The PDK used here is IHP SG13G2 with a modified .lib file: the timing, capacitance and power values were changed, while the .lef, .gds and wire RC files are unchanged. All results below are for the modified .lib, and differ from what the original PDK gives.

--- src/rtl/oven_control_if.sv ---
// Panel and timer signal bundle for oven_control.
// master: panel buttons and timer feedback side; slave: the controller.
interface oven_control_if;
  logic       btn_up;
  logic       btn_down;
  logic       btn_start;
  logic       btn_stop;
  logic       door_open;
  logic [3:0] current_time;
  logic [3:0] set_time;
  logic       start_timer;
  logic       stop;
  logic       heater;
  logic       buzzer;
  logic [1:0] state;

  modport master (
    output btn_up, btn_down, btn_start, btn_stop, door_open, current_time,
    input  set_time, start_timer, stop, heater, buzzer, state
  );

  modport slave (
    input  btn_up, btn_down, btn_start, btn_stop, door_open, current_time,
    output set_time, start_timer, stop, heater, buzzer, state
  );
endinterface

--- src/rtl/oven_control.sv ---
// Oven front-end: button conditioning, cook-time programming and timer control.
// Optional macro OVEN_HOLD_REPEAT_EN adds auto-repeat for held up/down buttons.
module oven_control #(
  parameter int MAX_TIME      = 15,
  parameter int DONE_CYCLES   = 8,
  parameter int REPEAT_CYCLES = 8
) (
  input  logic          clk,
  input  logic          rst_n,
  oven_control_if.slave bus
);

  typedef enum logic [1:0] {IDLE = 2'd0, RUN = 2'd1, PAUSE = 2'd2, DONE = 2'd3} state_t;
  localparam int BW = $clog2(DONE_CYCLES + 1);

  genvar gi;

  state_t         state_reg, state_next;
  logic [3:0]     set_time_reg, set_time_next;
  logic [BW-1:0]  buzz_cnt_reg, buzz_cnt_next;
  logic           start_timer_reg, stop_reg, heater_reg, buzzer_reg;

  logic [4:0]     raw, lvl;
  logic [3:0]     press;
  logic           up_p, down_p, start_p, stop_p, door;
  logic           step_up, step_down;

  assign raw = {bus.door_open, bus.btn_stop, bus.btn_start, bus.btn_down, bus.btn_up};

  for (gi = 0; gi < 5; gi++) begin : g_sync
    logic s1_reg, s2_reg;
    always_ff @(posedge clk or negedge rst_n) begin
      if (!rst_n) begin
        s1_reg <= 1'b0;
        s2_reg <= 1'b0;
      end else begin
        s1_reg <= raw[gi];
        s2_reg <= s1_reg;
      end
    end
    assign lvl[gi] = s2_reg;
  end

  // Registered edge pulse: a press sampled at edge k acts at edge k+3.
  for (gi = 0; gi < 4; gi++) begin : g_edge
    logic prev_reg, press_reg;
    always_ff @(posedge clk or negedge rst_n) begin
      if (!rst_n) begin
        prev_reg  <= 1'b0;
        press_reg <= 1'b0;
      end else begin
        prev_reg  <= lvl[gi];
        press_reg <= lvl[gi] & ~prev_reg;
      end
    end
    assign press[gi] = press_reg;
  end

  assign up_p    = press[0];
  assign down_p  = press[1];
  assign start_p = press[2];
  assign stop_p  = press[3];
  assign door    = lvl[4];

`ifdef OVEN_HOLD_REPEAT_EN
  localparam int RW = $clog2(REPEAT_CYCLES + 1);
  logic [1:0] held, rep_step;
  assign held = {g_edge[1].prev_reg, g_edge[0].prev_reg};

  // Armed by the press pulse so a hold carried in from another state never repeats.
  for (gi = 0; gi < 2; gi++) begin : g_rep
    logic          armed_reg;
    logic [RW-1:0] hold_cnt_reg;
    logic          hit;
    assign hit = armed_reg && held[gi] && (hold_cnt_reg == RW'(REPEAT_CYCLES - 1));
    always_ff @(posedge clk or negedge rst_n) begin
      if (!rst_n) begin
        armed_reg    <= 1'b0;
        hold_cnt_reg <= '0;
      end else if (state_reg != IDLE || !held[gi]) begin
        armed_reg    <= 1'b0;
        hold_cnt_reg <= '0;
      end else if (press[gi]) begin
        armed_reg    <= 1'b1;
        hold_cnt_reg <= '0;
      end else if (armed_reg) begin
        hold_cnt_reg <= hit ? '0 : hold_cnt_reg + 1'b1;
      end
    end
    assign rep_step[gi] = hit && !press[gi];
  end

  assign step_up   = up_p | rep_step[0];
  assign step_down = down_p | rep_step[1];
`else
  assign step_up   = up_p;
  assign step_down = down_p;
`endif

  always_comb begin
    state_next    = state_reg;
    set_time_next = set_time_reg;
    buzz_cnt_next = '0;
    case (state_reg)
      IDLE: begin
        if (stop_p) begin
          state_next = IDLE;
        end else if (start_p) begin
          if (set_time_reg != 4'd0 && !door) state_next = RUN;
        end else if (step_up && !step_down) begin
          if (set_time_reg != 4'(MAX_TIME)) set_time_next = set_time_reg + 4'd1;
        end else if (step_down && !step_up) begin
          if (set_time_reg != 4'd0) set_time_next = set_time_reg - 4'd1;
        end
      end
      RUN: begin
        if (stop_p)                         state_next = IDLE;
        else if (door)                      state_next = PAUSE;
        else if (bus.current_time <= 4'd1)  state_next = DONE;
      end
      PAUSE: begin
        if (stop_p)                state_next = IDLE;
        else if (start_p && !door) state_next = RUN;
      end
      DONE: begin
        if (stop_p)                                        state_next = IDLE;
        else if (buzz_cnt_reg == BW'(DONE_CYCLES - 1))     state_next = IDLE;
        else                                               buzz_cnt_next = buzz_cnt_reg + 1'b1;
      end
      default: state_next = IDLE;
    endcase
  end

  // Outputs are decoded from the next state so they change on the same edge as the state.
  always_ff @(posedge clk or negedge rst_n) begin
    if (!rst_n) begin
      state_reg       <= IDLE;
      set_time_reg    <= 4'd0;
      buzz_cnt_reg    <= '0;
      start_timer_reg <= 1'b0;
      stop_reg        <= 1'b1;
      heater_reg      <= 1'b0;
      buzzer_reg      <= 1'b0;
    end else begin
      state_reg       <= state_next;
      set_time_reg    <= set_time_next;
      buzz_cnt_reg    <= buzz_cnt_next;
      start_timer_reg <= (state_next == RUN);
      stop_reg        <= (state_next == IDLE);
      heater_reg      <= (state_next == RUN);
      buzzer_reg      <= (state_next == DONE);
    end
  end

  assign bus.state       = state_reg;
  assign bus.set_time    = set_time_reg;
  assign bus.start_timer = start_timer_reg;
  assign bus.stop        = stop_reg;
  assign bus.heater      = heater_reg;
  assign bus.buzzer      = buzzer_reg;

endmodule

--- src/flat_wrapper.sv ---
// flat-port wrapper written by rule: the top's interface ports become plain ports
module oven_control_flat 
#(
  parameter int MAX_TIME      = 15,
  parameter int DONE_CYCLES   = 8,
  parameter int REPEAT_CYCLES = 8
)
  (clk, rst_n, bus_btn_up, bus_btn_down, bus_btn_start, bus_btn_stop, bus_door_open, bus_current_time, bus_set_time, bus_start_timer, bus_stop, bus_heater, bus_buzzer, bus_state);
  oven_control_if bus_i ();
  input  logic clk;
  input  logic rst_n;
  input wire logic [$bits(bus_i.btn_up)-1:0] bus_btn_up;
  input wire logic [$bits(bus_i.btn_down)-1:0] bus_btn_down;
  input wire logic [$bits(bus_i.btn_start)-1:0] bus_btn_start;
  input wire logic [$bits(bus_i.btn_stop)-1:0] bus_btn_stop;
  input wire logic [$bits(bus_i.door_open)-1:0] bus_door_open;
  input wire logic [$bits(bus_i.current_time)-1:0] bus_current_time;
  output wire logic [$bits(bus_i.set_time)-1:0] bus_set_time;
  output wire logic [$bits(bus_i.start_timer)-1:0] bus_start_timer;
  output wire logic [$bits(bus_i.stop)-1:0] bus_stop;
  output wire logic [$bits(bus_i.heater)-1:0] bus_heater;
  output wire logic [$bits(bus_i.buzzer)-1:0] bus_buzzer;
  output wire logic [$bits(bus_i.state)-1:0] bus_state;
  assign bus_i.btn_up = bus_btn_up;
  assign bus_i.btn_down = bus_btn_down;
  assign bus_i.btn_start = bus_btn_start;
  assign bus_i.btn_stop = bus_btn_stop;
  assign bus_i.door_open = bus_door_open;
  assign bus_i.current_time = bus_current_time;
  assign bus_set_time = bus_i.set_time;
  assign bus_start_timer = bus_i.start_timer;
  assign bus_stop = bus_i.stop;
  assign bus_heater = bus_i.heater;
  assign bus_buzzer = bus_i.buzzer;
  assign bus_state = bus_i.state;
  oven_control #(.MAX_TIME(MAX_TIME), .DONE_CYCLES(DONE_CYCLES), .REPEAT_CYCLES(REPEAT_CYCLES)) u_core (.clk(clk), .rst_n(rst_n), .bus(bus_i));
endmodule
--- config.mk ---
export PLATFORM = ihp-sg13g2
export DESIGN_NAME = oven_control_flat
export DESIGN_NICKNAME = d
export VERILOG_FILES = /design/src/rtl/oven_control_if.sv /design/src/rtl/oven_control.sv /design/src/flat_wrapper.sv
export SDC_FILE = /design/constraint.sdc
export NUM_CORES = 1
export LEC_CHECK = 0
export ABC_AREA = 0
export ABC_CLOCK_PERIOD_IN_PS = 800
export BUFFER_PORTS_ARGS = -buffer_cell sg13g2_buf_2
export CORE_MARGIN = 20
export CORE_UTILIZATION = 50
export CTS_BUF_LIST = sg13g2_buf_4 sg13g2_buf_8
export DETAILED_ROUTE_END_ITERATION = 6
export LIB_FILES = /design/modified/sg13g2_stdcell_typ_1p20V_25C.lib
export PLACE_DENSITY = 0.82
export SLEW_MARGIN = 10
export SYNTH_ARGS = -nofsm -noshare
export SYNTH_HDL_FRONTEND = slang
export SYNTH_SLANG_ARGS = --single-unit
--- constraint.sdc ---
create_clock -name clk -period 0.8 [get_ports clk]
set_input_delay 0.12 -clock clk [delete_from_list [all_inputs] [get_ports clk]]
set_output_delay 0.12 -clock clk [all_outputs]
set_load 0.02 [all_outputs]
--- ihp-sg13g2_excerpts/config.mk ---
# From ihp-sg13g2/config.mk (excerpt)
# A value set with ?= is a default, which the design's own settings replace.
export DONT_USE_CELLS += \
sg13g2_lgcp_1 \
sg13g2_sighold \
sg13g2_slgcp_1 \
sg13g2_dfrbp_2
export IO_PLACER_V ?= Metal2
export IO_PLACER_H ?= Metal3
export MIN_ROUTING_LAYER    ?= Metal2
export MAX_ROUTING_LAYER    ?= Metal5
--- ihp-sg13g2_excerpts/tech.lef ---
# From ihp-sg13g2/lef/sg13g2_tech.lef (excerpt)
LAYER Metal1
  TYPE ROUTING ;
  DIRECTION HORIZONTAL ;
  PITCH 0.42 ;
  WIDTH 0.16 ;
END Metal1
LAYER Metal2
  TYPE ROUTING ;
  DIRECTION VERTICAL ;
  PITCH 0.48 ;
  WIDTH 0.20 ;
END Metal2
LAYER Metal3
  TYPE ROUTING ;
  DIRECTION HORIZONTAL ;
  PITCH 0.42 ;
  WIDTH 0.20 ;
END Metal3
LAYER Metal4
  TYPE ROUTING ;
  DIRECTION VERTICAL ;
  PITCH 0.48 ;
  WIDTH 0.20 ;
END Metal4
LAYER Metal5
  TYPE ROUTING ;
  DIRECTION HORIZONTAL ;
  PITCH 0.42 ;
  WIDTH 0.20 ;
END Metal5
# From ihp-sg13g2/lef/sg13g2_stdcell.lef (excerpt)
SITE CoreSite
  CLASS CORE ;
  SIZE 0.48 BY 3.78 ;
END CoreSite
--- ihp-sg13g2_excerpts/setRC.tcl ---
# From ihp-sg13g2/setRC.tcl (excerpt)
# kohm/um and pF/um, for estimates until the routed wires are extracted.
set_layer_rc -layer Metal2 -resistance 2.53519E-03 -capacitance 1.69121E-04
set_layer_rc -layer Metal3 -resistance 1.54329E-03 -capacitance 1.82832E-04
set_layer_rc -layer Metal4 -resistance 6.31424E-04 -capacitance 1.66454E-04
set_layer_rc -layer Metal5 -resistance 6.84051E-04 -capacitance 8.57431E-05
set_wire_rc -signal -resistance 2.07259E-03 -capacitance 1.73072E-04
set_wire_rc -clock -resistance 2.48603E-03 -capacitance 1.44812E-04
--- ihp-sg13g2_excerpts/modified/cells.lib ---
/* modified .lib (not the original values) */
/* An excerpt, not the whole library; the values are the modified ones that the flow read. It holds,
   for a selection of cell families, the type with the most instances after synthesis. Some cells of
   the worst setup path after layout are included. Some of that path's arcs have their delay table,
   with only the index points near the path's slews and loads. Where several tables fit an arc's
   edges, the slowest sets its delay; tables that set no delay on this path are left out. Further
   tables are examples, with their first few index points only. Other cells, attributes and tables
   are omitted. */
/* /design/modified/sg13g2_stdcell_typ_1p20V_25C.lib (modified) */
library (sg13g2_stdcell_typ_1p20V_25C) {
  delay_model : table_lookup;
  capacitive_load_unit (1,pf);
  leakage_power_unit : "1pW";
  time_unit : "1ns";
  voltage_unit : "1V";
  input_threshold_pct_fall : 50;
  input_threshold_pct_rise : 50;
  nom_voltage : 1.2;
  output_threshold_pct_fall : 50;
  output_threshold_pct_rise : 50;
  slew_lower_threshold_pct_fall : 20;
  slew_lower_threshold_pct_rise : 20;
  slew_upper_threshold_pct_fall : 80;
  slew_upper_threshold_pct_rise : 80;
  power_lut_template (POWER_7x7ds1) {
    variable_1 : input_transition_time;
    variable_2 : total_output_net_capacitance;
  }
  lu_table_template (TIMING_DELAY_7x7ds1) {
    variable_1 : input_net_transition;
    variable_2 : total_output_net_capacitance;
  }
  power_lut_template (passive_POWER_7x1ds1) {
    variable_1 : input_transition_time;
  }
  cell (sg13g2_a21oi_1) {
    area : 9.072;
    cell_leakage_power : 112.187;
    pin (Y) {
      direction : "output";
      function : "!((A1*A2)+B1)";
      max_capacitance : 0.3;
    }
    pin (A1) {
      direction : "input";
      capacitance : 0.00274267;
    }
    pin (A2) {
      direction : "input";
      capacitance : 0.00277504;
    }
    pin (B1) {
      direction : "input";
      capacitance : 0.00261924;
    }
  }
  cell (sg13g2_a22oi_1) {
    area : 10.8486;
    pin (Y) {
      direction : "output";
      function : "!((A1*A2)+(B1*B2))";
      max_capacitance : 0.3;
      timing () {
        related_pin : "A2";
        timing_sense : negative_unate;
        timing_type : combinational;
        when : "(A1 * B1)";
        cell_rise (TIMING_DELAY_7x7ds1) {
          index_1 ("0.0186, 0.0966, 0.174");
          index_2 ("0.001, 0.0234");
          values ( \
            "0.0405183, 0.126832", \
            "0.0603486, 0.149128", \
            "0.0727624, 0.167843" \
          );
        }
      }
    }
    pin (A1) {
      direction : "input";
      capacitance : 0.00282429;
    }
    pin (A2) {
      direction : "input";
      capacitance : 0.00281708;
    }
    pin (B1) {
      direction : "input";
      capacitance : 0.00276446;
    }
    pin (B2) {
      direction : "input";
      capacitance : 0.002744;
    }
  }
  cell (sg13g2_and3_1) {
    area : 12.7008;
    cell_leakage_power : 73.331;
    pin (X) {
      direction : "output";
      function : "(A*B*C)";
      max_capacitance : 0.3;
      timing () {
        related_pin : "A";
        timing_sense : positive_unate;
        timing_type : combinational;
        cell_rise (TIMING_DELAY_7x7ds1) {
          index_1 ("0.0186, 0.0966");
          index_2 ("0.001, 0.0234");
          values ( \
            "0.0836074, 0.153922", \
            "0.113181, 0.183971" \
          );
        }
      }
    }
    pin (A) {
      direction : "input";
      capacitance : 0.00235822;
    }
    pin (B) {
      direction : "input";
      capacitance : 0.0023384;
    }
    pin (C) {
      direction : "input";
      capacitance : 0.00234591;
    }
  }
  cell (sg13g2_buf_8) {
    area : 23.5872;
    cell_leakage_power : 588.787;
    pin (X) {
      direction : "output";
      function : "A";
      max_capacitance : 2.4;
      timing () {
        related_pin : "A";
        timing_sense : positive_unate;
        timing_type : combinational;
        cell_rise (TIMING_DELAY_7x7ds1) {
          index_1 ("0.0186, 0.0966");
          index_2 ("0.001, 0.1872");
          values ( \
            "0.0636923, 0.146731", \
            "0.106793, 0.191172" \
          );
        }
      }
    }
    pin (A) {
      direction : "input";
      capacitance : 0.00591039;
    }
  }
  cell (sg13g2_dfrbpq_1) {
    area : 48.9888;
    cell_leakage_power : 479.885;
    pin (Q) {
      direction : "output";
      function : "IQ";
      max_capacitance : 0.3;
    }
    pin (CLK) {
      direction : "input";
      capacitance : 0.00224344;
      internal_power () {
        rise_power (passive_POWER_7x1ds1) {
          index_1 ("0.0186, 0.0966, 0.174");
          values ( \
            "0.0082851, 0.00799537, 0.00801517" \
          );
        }
      }
    }
    pin (D) {
      direction : "input";
      capacitance : 0.00114989;
    }
    pin (RESET_B) {
      direction : "input";
      capacitance : 0.00412019;
    }
    ff (IQ,IQN) {
      clear : "RESET_B'";
      clocked_on : "CLK";
      next_state : "D";
    }
  }
  cell (sg13g2_dfrbpq_2) {
    area : 50.8032;
    pin (Q) {
      direction : "output";
      function : "IQ";
      max_capacitance : 0.6;
      timing () {
        related_pin : "CLK";
        timing_sense : non_unate;
        timing_type : rising_edge;
        cell_fall (TIMING_DELAY_7x7ds1) {
          index_1 ("0.0186, 0.0966");
          index_2 ("0.001, 0.0468");
          values ( \
            "0.131769, 0.181044", \
            "0.161455, 0.210672" \
          );
        }
      }
    }
    pin (CLK) {
      direction : "input";
      capacitance : 0.00225104;
    }
    pin (D) {
      direction : "input";
      capacitance : 0.00115286;
    }
    pin (RESET_B) {
      direction : "input";
      capacitance : 0.00415588;
    }
    ff (IQ,IQN) {
      clear : "RESET_B'";
      clocked_on : "CLK";
      next_state : "D";
    }
  }
  cell (sg13g2_inv_1) {
    area : 5.4432;
    cell_leakage_power : 31.5016;
    pin (Y) {
      direction : "output";
      function : "!(A)";
      max_capacitance : 0.3;
      timing () {
        related_pin : "A";
        timing_sense : negative_unate;
        timing_type : combinational;
        cell_rise (TIMING_DELAY_7x7ds1) {
          index_1 ("0.0186, 0.0966, 0.174");
          index_2 ("0.001, 0.0234, 0.039");
          values ( \
            "0.0162461, 0.0670686, 0.101228", \
            "0.0314684, 0.100629, 0.13615", \
            "0.0390728, 0.127214, 0.166877" \
          );
        }
      }
    }
    pin (A) {
      direction : "input";
      capacitance : 0.0026954;
    }
  }
  cell (sg13g2_mux2_1) {
    area : 18.144;
    cell_leakage_power : 199.535;
    pin (X) {
      direction : "output";
      function : "(!S*A0)+(S*A1)";
      max_capacitance : 0.3;
      timing () {
        related_pin : "A0";
        timing_sense : positive_unate;
        timing_type : combinational;
        cell_rise (TIMING_DELAY_7x7ds1) {
          index_1 ("0.0186, 0.0966, 0.174");
          index_2 ("0.001, 0.0234");
          values ( \
            "0.080873, 0.153164", \
            "0.117227, 0.189858", \
            "0.141965, 0.215511" \
          );
        }
      }
    }
    pin (A0) {
      direction : "input";
      capacitance : 0.00194638;
    }
    pin (A1) {
      direction : "input";
      capacitance : 0.00201923;
    }
    pin (S) {
      direction : "input";
      capacitance : 0.00353522;
    }
  }
  cell (sg13g2_nand3b_1) {
    area : 12.7008;
    cell_leakage_power : 100.893;
    pin (Y) {
      direction : "output";
      function : "!(!A_N*B*C)";
      max_capacitance : 0.3;
      timing () {
        related_pin : "A_N";
        timing_sense : positive_unate;
        timing_type : combinational;
        cell_rise (TIMING_DELAY_7x7ds1) {
          index_1 ("0.0966, 0.174, 0.3294");
          index_2 ("0.001, 0.0234");
          values ( \
            "0.0821627, 0.142822", \
            "0.101912, 0.162983", \
            "0.13002, 0.19255" \
          );
        }
      }
    }
    pin (A_N) {
      direction : "input";
      capacitance : 0.00204476;
    }
    pin (B) {
      direction : "input";
      capacitance : 0.00273524;
    }
    pin (C) {
      direction : "input";
      capacitance : 0.00275065;
    }
  }
  cell (sg13g2_nor2b_1) {
    area : 9.072;
    cell_leakage_power : 125.048;
    pin (Y) {
      direction : "output";
      function : "!(A+!B_N)";
      max_capacitance : 0.3;
      timing () {
        related_pin : "A";
        timing_sense : negative_unate;
        timing_type : combinational;
        cell_rise (TIMING_DELAY_7x7ds1) {
          index_1 ("0.0186, 0.0966");
          index_2 ("0.001, 0.0234");
          values ( \
            "0.038501, 0.183216", \
            "0.063497, 0.221662" \
          );
        }
      }
      internal_power () {
        related_pin : "B_N";
        rise_power (POWER_7x7ds1) {
          index_1 ("0.0186, 0.0966");
          index_2 ("0.001, 0.0234, 0.039");
          values ( \
            "0.0033617, 0.00349056, 0.00348136", \
            "0.00328494, 0.00344988, 0.00352206" \
          );
        }
      }
    }
    pin (A) {
      direction : "input";
      capacitance : 0.00239725;
    }
    pin (B_N) {
      direction : "input";
      capacitance : 0.00185806;
    }
  }
  cell (sg13g2_o21ai_1) {
    area : 9.072;
    cell_leakage_power : 59.5208;
    pin (Y) {
      direction : "output";
      function : "!((A1+A2)*B1)";
      max_capacitance : 0.3;
      timing () {
        related_pin : "A1";
        timing_sense : negative_unate;
        timing_type : combinational;
        cell_rise (TIMING_DELAY_7x7ds1) {
          index_1 ("0.0186, 0.0966, 0.174");
          index_2 ("0.001, 0.0234, 0.039");
          values ( \
            "0.078873, 0.26388, 0.390561", \
            "0.112511, 0.302118, 0.429133", \
            "0.134383, 0.334843, 0.462323" \
          );
        }
      }
    }
    pin (A1) {
      direction : "input";
      capacitance : 0.00316926;
    }
    pin (A2) {
      direction : "input";
      capacitance : 0.00314016;
    }
    pin (B1) {
      direction : "input";
      capacitance : 0.00301705;
    }
  }
  cell (sg13g2_or2_1) {
    area : 9.072;
    cell_leakage_power : 104.554;
    pin (X) {
      direction : "output";
      function : "(A+B)";
      max_capacitance : 0.3;
    }
    pin (A) {
      direction : "input";
      capacitance : 0.00259219;
    }
    pin (B) {
      direction : "input";
      capacitance : 0.00241198;
    }
  }
  cell (sg13g2_or4_1) {
    area : 14.5152;
    pin (X) {
      direction : "output";
      function : "(A+B+C+D)";
      max_capacitance : 0.3;
      timing () {
        related_pin : "B";
        timing_sense : positive_unate;
        timing_type : combinational;
        cell_fall (TIMING_DELAY_7x7ds1) {
          index_1 ("0.0186, 0.0966, 0.174");
          index_2 ("0.001, 0.0234");
          values ( \
            "0.175885, 0.26021", \
            "0.201615, 0.286093", \
            "0.220827, 0.305896" \
          );
        }
      }
    }
    pin (A) {
      direction : "input";
      capacitance : 0.00271724;
    }
    pin (B) {
      direction : "input";
      capacitance : 0.00262201;
    }
    pin (C) {
      direction : "input";
      capacitance : 0.00258761;
    }
    pin (D) {
      direction : "input";
      capacitance : 0.0025014;
    }
  }
  cell (sg13g2_xnor2_1) {
    area : 14.5152;
    cell_leakage_power : 190.872;
    pin (Y) {
      direction : "output";
      function : "!(A^B)";
      max_capacitance : 0.3;
      timing () {
        related_pin : "A";
        timing_sense : positive_unate;
        timing_type : combinational;
        when : "B";
        cell_rise (TIMING_DELAY_7x7ds1) {
          index_1 ("0.0186, 0.0966");
          index_2 ("0.001, 0.0234");
          values ( \
            "0.0831343, 0.160629", \
            "0.118457, 0.197075" \
          );
        }
      }
      internal_power () {
        related_pin : "B";
        rise_power (POWER_7x7ds1) {
          index_1 ("0.0186, 0.0966, 0.174");
          index_2 ("0.001, 0.0234, 0.039");
          values ( \
            "0.00421597, 0.00419845, 0.0041028", \
            "0.00403726, 0.00412081, 0.00410051", \
            "0.00404022, 0.0041282, 0.00409906" \
          );
        }
      }
    }
    pin (A) {
      direction : "input";
      capacitance : 0.00556557;
    }
    pin (B) {
      direction : "input";
      capacitance : 0.00503743;
    }
  }
}
Results with the modified .lib:
# Yosys cells after proc, flatten, opt, wreduce, memory -nomap -nowiden
# Cells that the tools add are included.
[totals]
inputBits = 11
wordCells = 77
output_inout_bits = 10
reg_bits = 31
[op_classes]
n_lt_le_gt_ge = 1
reduce_logical = 13
bitwise_logic = 10
addsub = 3
muxes = 18
eq_ne = 8
[op_table]
columns = ["operator", "count"]
rows = [
  ["$mux 4", 7],
  ["$mux 2", 10],
  ["$add 4x1->4 const B", 2],
  ["$pmux 2 s4", 1],
  ["$eq 2x2->1 const B", 3],
  ["$not 1->1", 6],
  ["$reduce_and 6->1", 1],
  ["$and 1x1->1", 4],
  ["$eq 2x1->1 const B", 2],
  ["$eq 4x3->1 const B", 1],
  ["$le 4x1->1 const B", 1],
  ["$logic_and 1x1->1", 4],
  ["$logic_not 2->1", 2],
  ["$ne 4x4->1 const B", 1],
  ["$reduce_bool 2->1", 2],
  ["$reduce_bool 4->1", 1],
  ["$sub 4x1->4 const B", 1],
  ["$logic_not 1->1", 3],
  ["$ne 2x2->1 const B", 1],
]

# Depth between registers and ports, before layout
[depth]
word_depth = 7
ltp_mapped = 5
mapped_depth_nobuf = 4

# Least setup slack after synthesis
# Ideal clock, no wire load.
[synth_timing]
kind = "register -> register"
from = "register u_core.set_time_reg[1], in the netlist u_core.bus.set_time[1]"
to = "register u_core.set_time_reg[2], in the netlist u_core.bus.set_time[2]"
required_time_ns = 0.699
setup_time_ns = 0.101
path_slack_ns = -0.006
period_less_slack_ns = 0.806
n_path_buf = 1
arrival_ns = 0.705
stages_incl_launch_ff = 6
cell_sequence = "dfrbpq_1 > buf_8 > or4_1 > a22oi_1 > nand3b_1 > xnor2_1"
[synth_via]
elab_chain_len = 4
word_cells_on_any_way = 11
cone_classes = "2 x add/sub; 2 x eq/ne; 4 x mux; 3 x reduce/logical"
[synth_lines]
columns = ["element", "line_no", "source"]
rows = [
  ["start, declared", "oven_control.sv:19", "logic [3:0] set_time_reg, set_time_next;"],
  ["start signal, assigned", "oven_control.sv:146", "set_time_reg <= set_time_next;"],
  ["$sub 4x1->4", "oven_control.sv:113", "if (set_time_reg != 4'd0) set_time_next = set_time_reg - 4'd1;"],
  ["$mux 4", "oven_control.sv:113", ""],
  ["$mux 4", "oven_control.sv:112", "end else if (step_down && !step_up) begin"],
  ["$mux 4", "oven_control.sv:110", "end else if (step_up && !step_down) begin"],
]
# Parallel ways exist; a longest one is shown, timed or not. The select of a mux whose other input is x is not followed.
# A chain may end at the register's enable or synchronous reset.

# Final worst setup path
[layout_timing]
from = "register u_core.set_time_reg[3], in the netlist u_core.bus.set_time[3]"
to = "register u_core.set_time_reg[2], in the netlist u_core.bus.set_time[2]"
[layout_via]
elab_chain_len = 3
word_cells_on_any_way = 5
cone_classes = "2 x eq/ne; 3 x reduce/logical"
[layout_lines]
columns = ["element", "line_no"]
rows = [
  ["$ne 4x4->1 / $reduce_bool 4->1 (equally long branches)", "oven_control.sv:111, oven_control.sv:113"],
  ["$ne 2x2->1 (no line) / $reduce_bool 2->1 (equally long branches)", "n/a"],
  ["$reduce_and 6->1 (no line) *", "n/a"],
]
# Mark *: on every way between the ends. The rest lies on a longest branch, timed or not.

# Use of the excerpt's cells after synthesis
[synth_cells_by_type]
columns = ["cell", "count", "area_um2"]
rows = [
  ["dfrbpq_1", 31, 1518.7],
  ["nor2b_1", 9, 81.6],
  ["xnor2_1", 6, 87.1],
  ["nand3b_1", 4, 50.8],
  ["buf_8", 2, 47.2],
  ["mux2_1", 2, 36.3],
  ["a21oi_1", 2, 18.1],
  ["or2_1", 2, 18.1],
  ["or4_1", 1, 14.5],
  ["and3_1", 1, 12.7],
  ["a22oi_1", 1, 10.8],
  ["o21ai_1", 1, 9.1],
  ["inv_1", 1, 5.4],
  ["other types (14)", 26, 254.0],
  ["total", 89, 2164.5],
]

# Slew, load and delay along the final worst setup path
# Loads are pin plus wire capacitance. Wire resistance can move a delay away from a plain table lookup.
[layout_path_start]
kind = "register -> register"
launch_clock_arrival_ns = 0.2293
[layout_path_arcs]
columns = ["cell", "arc", "edges", "wire_delay_in_ns", "input_transition_ns", "load_pF", "cell_delay_ns", "t_out_ns"]
rows = [
  ["dfrbpq_2", "CLK to Q", "rise to fall", 0.0000, 0.0456, 0.0211, 0.1635, 0.3928],
  ["or4_1", "B to X", "fall to fall", 0.0002, 0.0355, 0.0052, 0.1974, 0.5905],
  ["a22oi_1", "A2 to Y", "fall to rise", 0.0000, 0.0464, 0.0140, 0.0983, 0.6888],
  ["nand3b_1", "A_N to Y", "rise to rise", 0.0000, 0.1019, 0.0066, 0.0985, 0.7874],
  ["xnor2_1", "A to Y", "rise to rise", 0.0001, 0.0461, 0.0019, 0.0986, 0.8861],
]
[layout_capture]
arrival_ns = 0.8861
required_time_ns = 0.9284
path_slack_ns = 0.0423

Results with the modified .lib:
==> results.json <==
{
  "gr-total-overflow": 0,
  "synth_top_area_share_pct": 70.16,
  "critPathMaxStageDelay_ns": 0.20,
  "post-route-util_pct": 68.66,
  "design_area_um2": 2711,
  "grt_pass1_vias": 790,
  "cp_top_family": "simple AND/OR/NAND/NOR gates",
  "skew_ns": 0.007940,
  "syn_inst": 89,
  "vias": 733,
  "final_common_cell": "dfrbpq_1",
  "cp_slowest_cell": "or4_1",
  "antenna_found_initial": 0,
  "outcome": "completed",
  "routed_wirelength_um": 2942,
  "synth_cell_types": 27,
  "drtPass1Iterations": 3,
  "cts_buffers": 9,
  "pre_cts_ws_ns": -0.02457,
  "slew_violations": 0,
  "start_util_pct": 54.83,
  "cp.arrival_ns": 0.89,
  "regArea_um2": 1530,
  "grt_max_degree": 9,
  "irDropWorstVdd_v": 0.007668,
  "initialDrtViolationCount": 29,
  "crit_buf_inv": 0,
  "hp-class": "input port to asynchronous set/reset pin",
  "crit_fanout": 5,
  "cp-start-kind": "flip-flop",
  "drv_fanout": 0,
  "cts_root_buf": "buf_4",
  "yosysWarnings": 1,
  "period_needed_ns": 0.7577,
  "grt_pass1_wl_um": 4824,
  "synth.avg_cell_area_um2": 24.32,
  "power_uw": 3154,
  "layout_common_cells": "25 x dfrbpq_1, 20 x buf_2, 16 x buf_4",
  "fillers": 179,
  "largest_reg_flops": 5,
  "multiInputGateArea_um2": 593.3,
  "grt_util_all_layers_pct": 4.204,
  "path_cells": "or4_1, a22oi_1, nand3b_1, xnor2_1",
  "synth_nets": 100,
  "ant_nets": 0,
  "yosys-top-cells-area": "dfrbpq_1 70%, xnor2_1 4.0%, nor2b_1 3.8%",
  "slew_headroom_pct": 92.59,
  "clkTransAtPathRegs_ns": 0.05,
  "final_nets": 145,
  "tap_cells": 0,
  "setup_ws_ns": 0.04229,
  "synth_area_leader_cell": "dfrbpq_1",
  "fin_crit_sh_pct": 94.71,
  "clk_latency_ns": 0.23,
  "maxCapViolCount": 0,
  "power_leakage_uw": 0.08445,
  "dpl_cell_area_um2": 2351,
  "placementRows": 16,
  "clk_path_buf_depth": 2,
  "place_inst": 114,
  "clock.fmax_ghz": 1.320,
  "rsz0062_at_grt": "true",
  "path_class": "flip-flop to flip-flop",
  "drive_above_1_share_pct": 33.09,
  "crit_path_end_kind": "flip-flop",
  "pin_count": 21,
  "h-tree-depth": 3,
  "power_density_nw_per_um2": 1164,
  "antennaDiodeCount": 0,
  "netlist_area_um2": 2165,
  "layout-area-overhead-vs-synth_pct": 25.23,
  "drc": 0,
  "critPathRequiredTime_ns": 0.93,
  "dp_hpwl_um": 2091,
  "hold_viol": 0,
  "layoutNonFillerInstCount": 139,
  "die_w_um": 105.8,
  "coreArea_um2": 3948,
  "synth-seq-area-share_pct": 70.16,
  "gp_congestion": 0.4800,
  "drt-wirelength-per-cell_um": 21.17,
  "dieHeight_um": 105.8,
  "synth-seq-cells": 31,
  "clock-sinks": 31,
  "setup_viol": 0,
  "port_buffers": 19,
  "die-area_um2": 11190,
  "worstMarginPinSlew_ns": 0.1859,
  "cts_tree": "done",
  "avgViaCountPerCell": 5.273
}
==> cells by family (layout without fill, tap and decap cells) <==
logic type | after synthesis | count (layout) | share of synthesized area (%)
flip-flops | 31 | 31 | 70.16
AND/OR/NAND/NOR | 40 | 40 | 18.36
AO/OA/AOI/OAI | 5 | 5 | 2.345
multiplexers | 2 | 2 | 1.676
XOR/XNOR | 7 | 7 | 4.694
buffers and inverters | 4 | 54 | 2.766
==> repair_timing <==
| item | 4_1_cts | 5_1_grt |
|---|---|---|
| endpoints found under the setup margin | 0 | 10 |
| resized for setup | 0 | 5 |
| hold buffers | 5 | 0 |
| setup buffers | 0 | 4 |
| endpoints found under the hold margin | 5 | 0 |
==> worst register-to-register path: cells and delay by family (launching register included) <==
kind / cells / stage delay [ns]
AND/OR/NAND/NOR: 2 / 0.30
AO/OA/AOI/OAI: 1 / 0.10
XOR/XNOR: 1 / 0.10
flip-flops: 1 / 0.16
==> final timing paths <==
| path | end | startpoint | slack, ns | cells past startpoint |
|---|---|---|---|---|
| setup / recovery | u_core.bus.set_time[2] | u_core.bus.set_time[3] | 0.04 | 4 |
| hold / removal | u_core.buzz_cnt_reg[0] | rst_n | 0.1 | 1 |
| min in group clk | u_core.door | u_core.g_sync[4].s1_reg | 0.15 | 0 |
| setup reg to reg | u_core.bus.set_time[2] | u_core.bus.set_time[3] | 0.04 | 4 |
| hold reg to reg | u_core.door | u_core.g_sync[4].s1_reg | 0.15 | 0 |
| max in group asynchronous | u_core.bus.state[1] | rst_n | 0.45 | 2 |
==> stage by stage <==
step | hold slack [ns] | setup TNS [ns]
6_report | 0.09671 | 0
5_1_grt | 0.07953 | -0.03192
4_1_cts | 0.1008 | 0
3_5_place_dp | 0.1451 | -0.03618
3_3_place_gp | 0.1441 | 0
2_1_floorplan | 0.1435 | 0
==> cell type report <==
class                      count  share of cell area, %
clock buffer                  16                  8.568
inverter                       1                 0.2008
multi-input combinational     54                  21.89
sequential                    31                  56.43
timing repair buffer          37                  12.92
==> synth_stat cells <==
cell      number
dfrbpq_1      31
nor2b_1        9
nor2_1         8
xnor2_1        6
nand3b_1       4
nor3_1         4
a21oi_1        2
buf_8          2
mux2_1         2
nand2_1        2
nand2b_1       2
or2_1          2
a21o_1         1
a22oi_1        1
and2_1         1
and3_1         1
buf_1          1
inv_1          1
nand3_1        1
nand4_1        1
nor2b_2        1
nor3_2         1
nor4_2         1
o21ai_1        1
or3_1          1
or4_1          1
xor2_1         1
==> power by group <==
part | internal [uW] | total [uW] | switching [uW]
registers | 1740 | 1860 | 115
clock network | 513 | 839 | 326
logic | 210 | 459 | 249
total | 2460 | 3150 | 690
==> routing by layer <==
layer	global-route usage, %	up-vias	wire length, um
Metal5	0	-	0
Metal4	0	0	6
Metal3	5.719	2	1151
Metal2	11.93	314	1785
Metal1	-	417	-
Note: power is estimated with default switching activity, not from simulation.
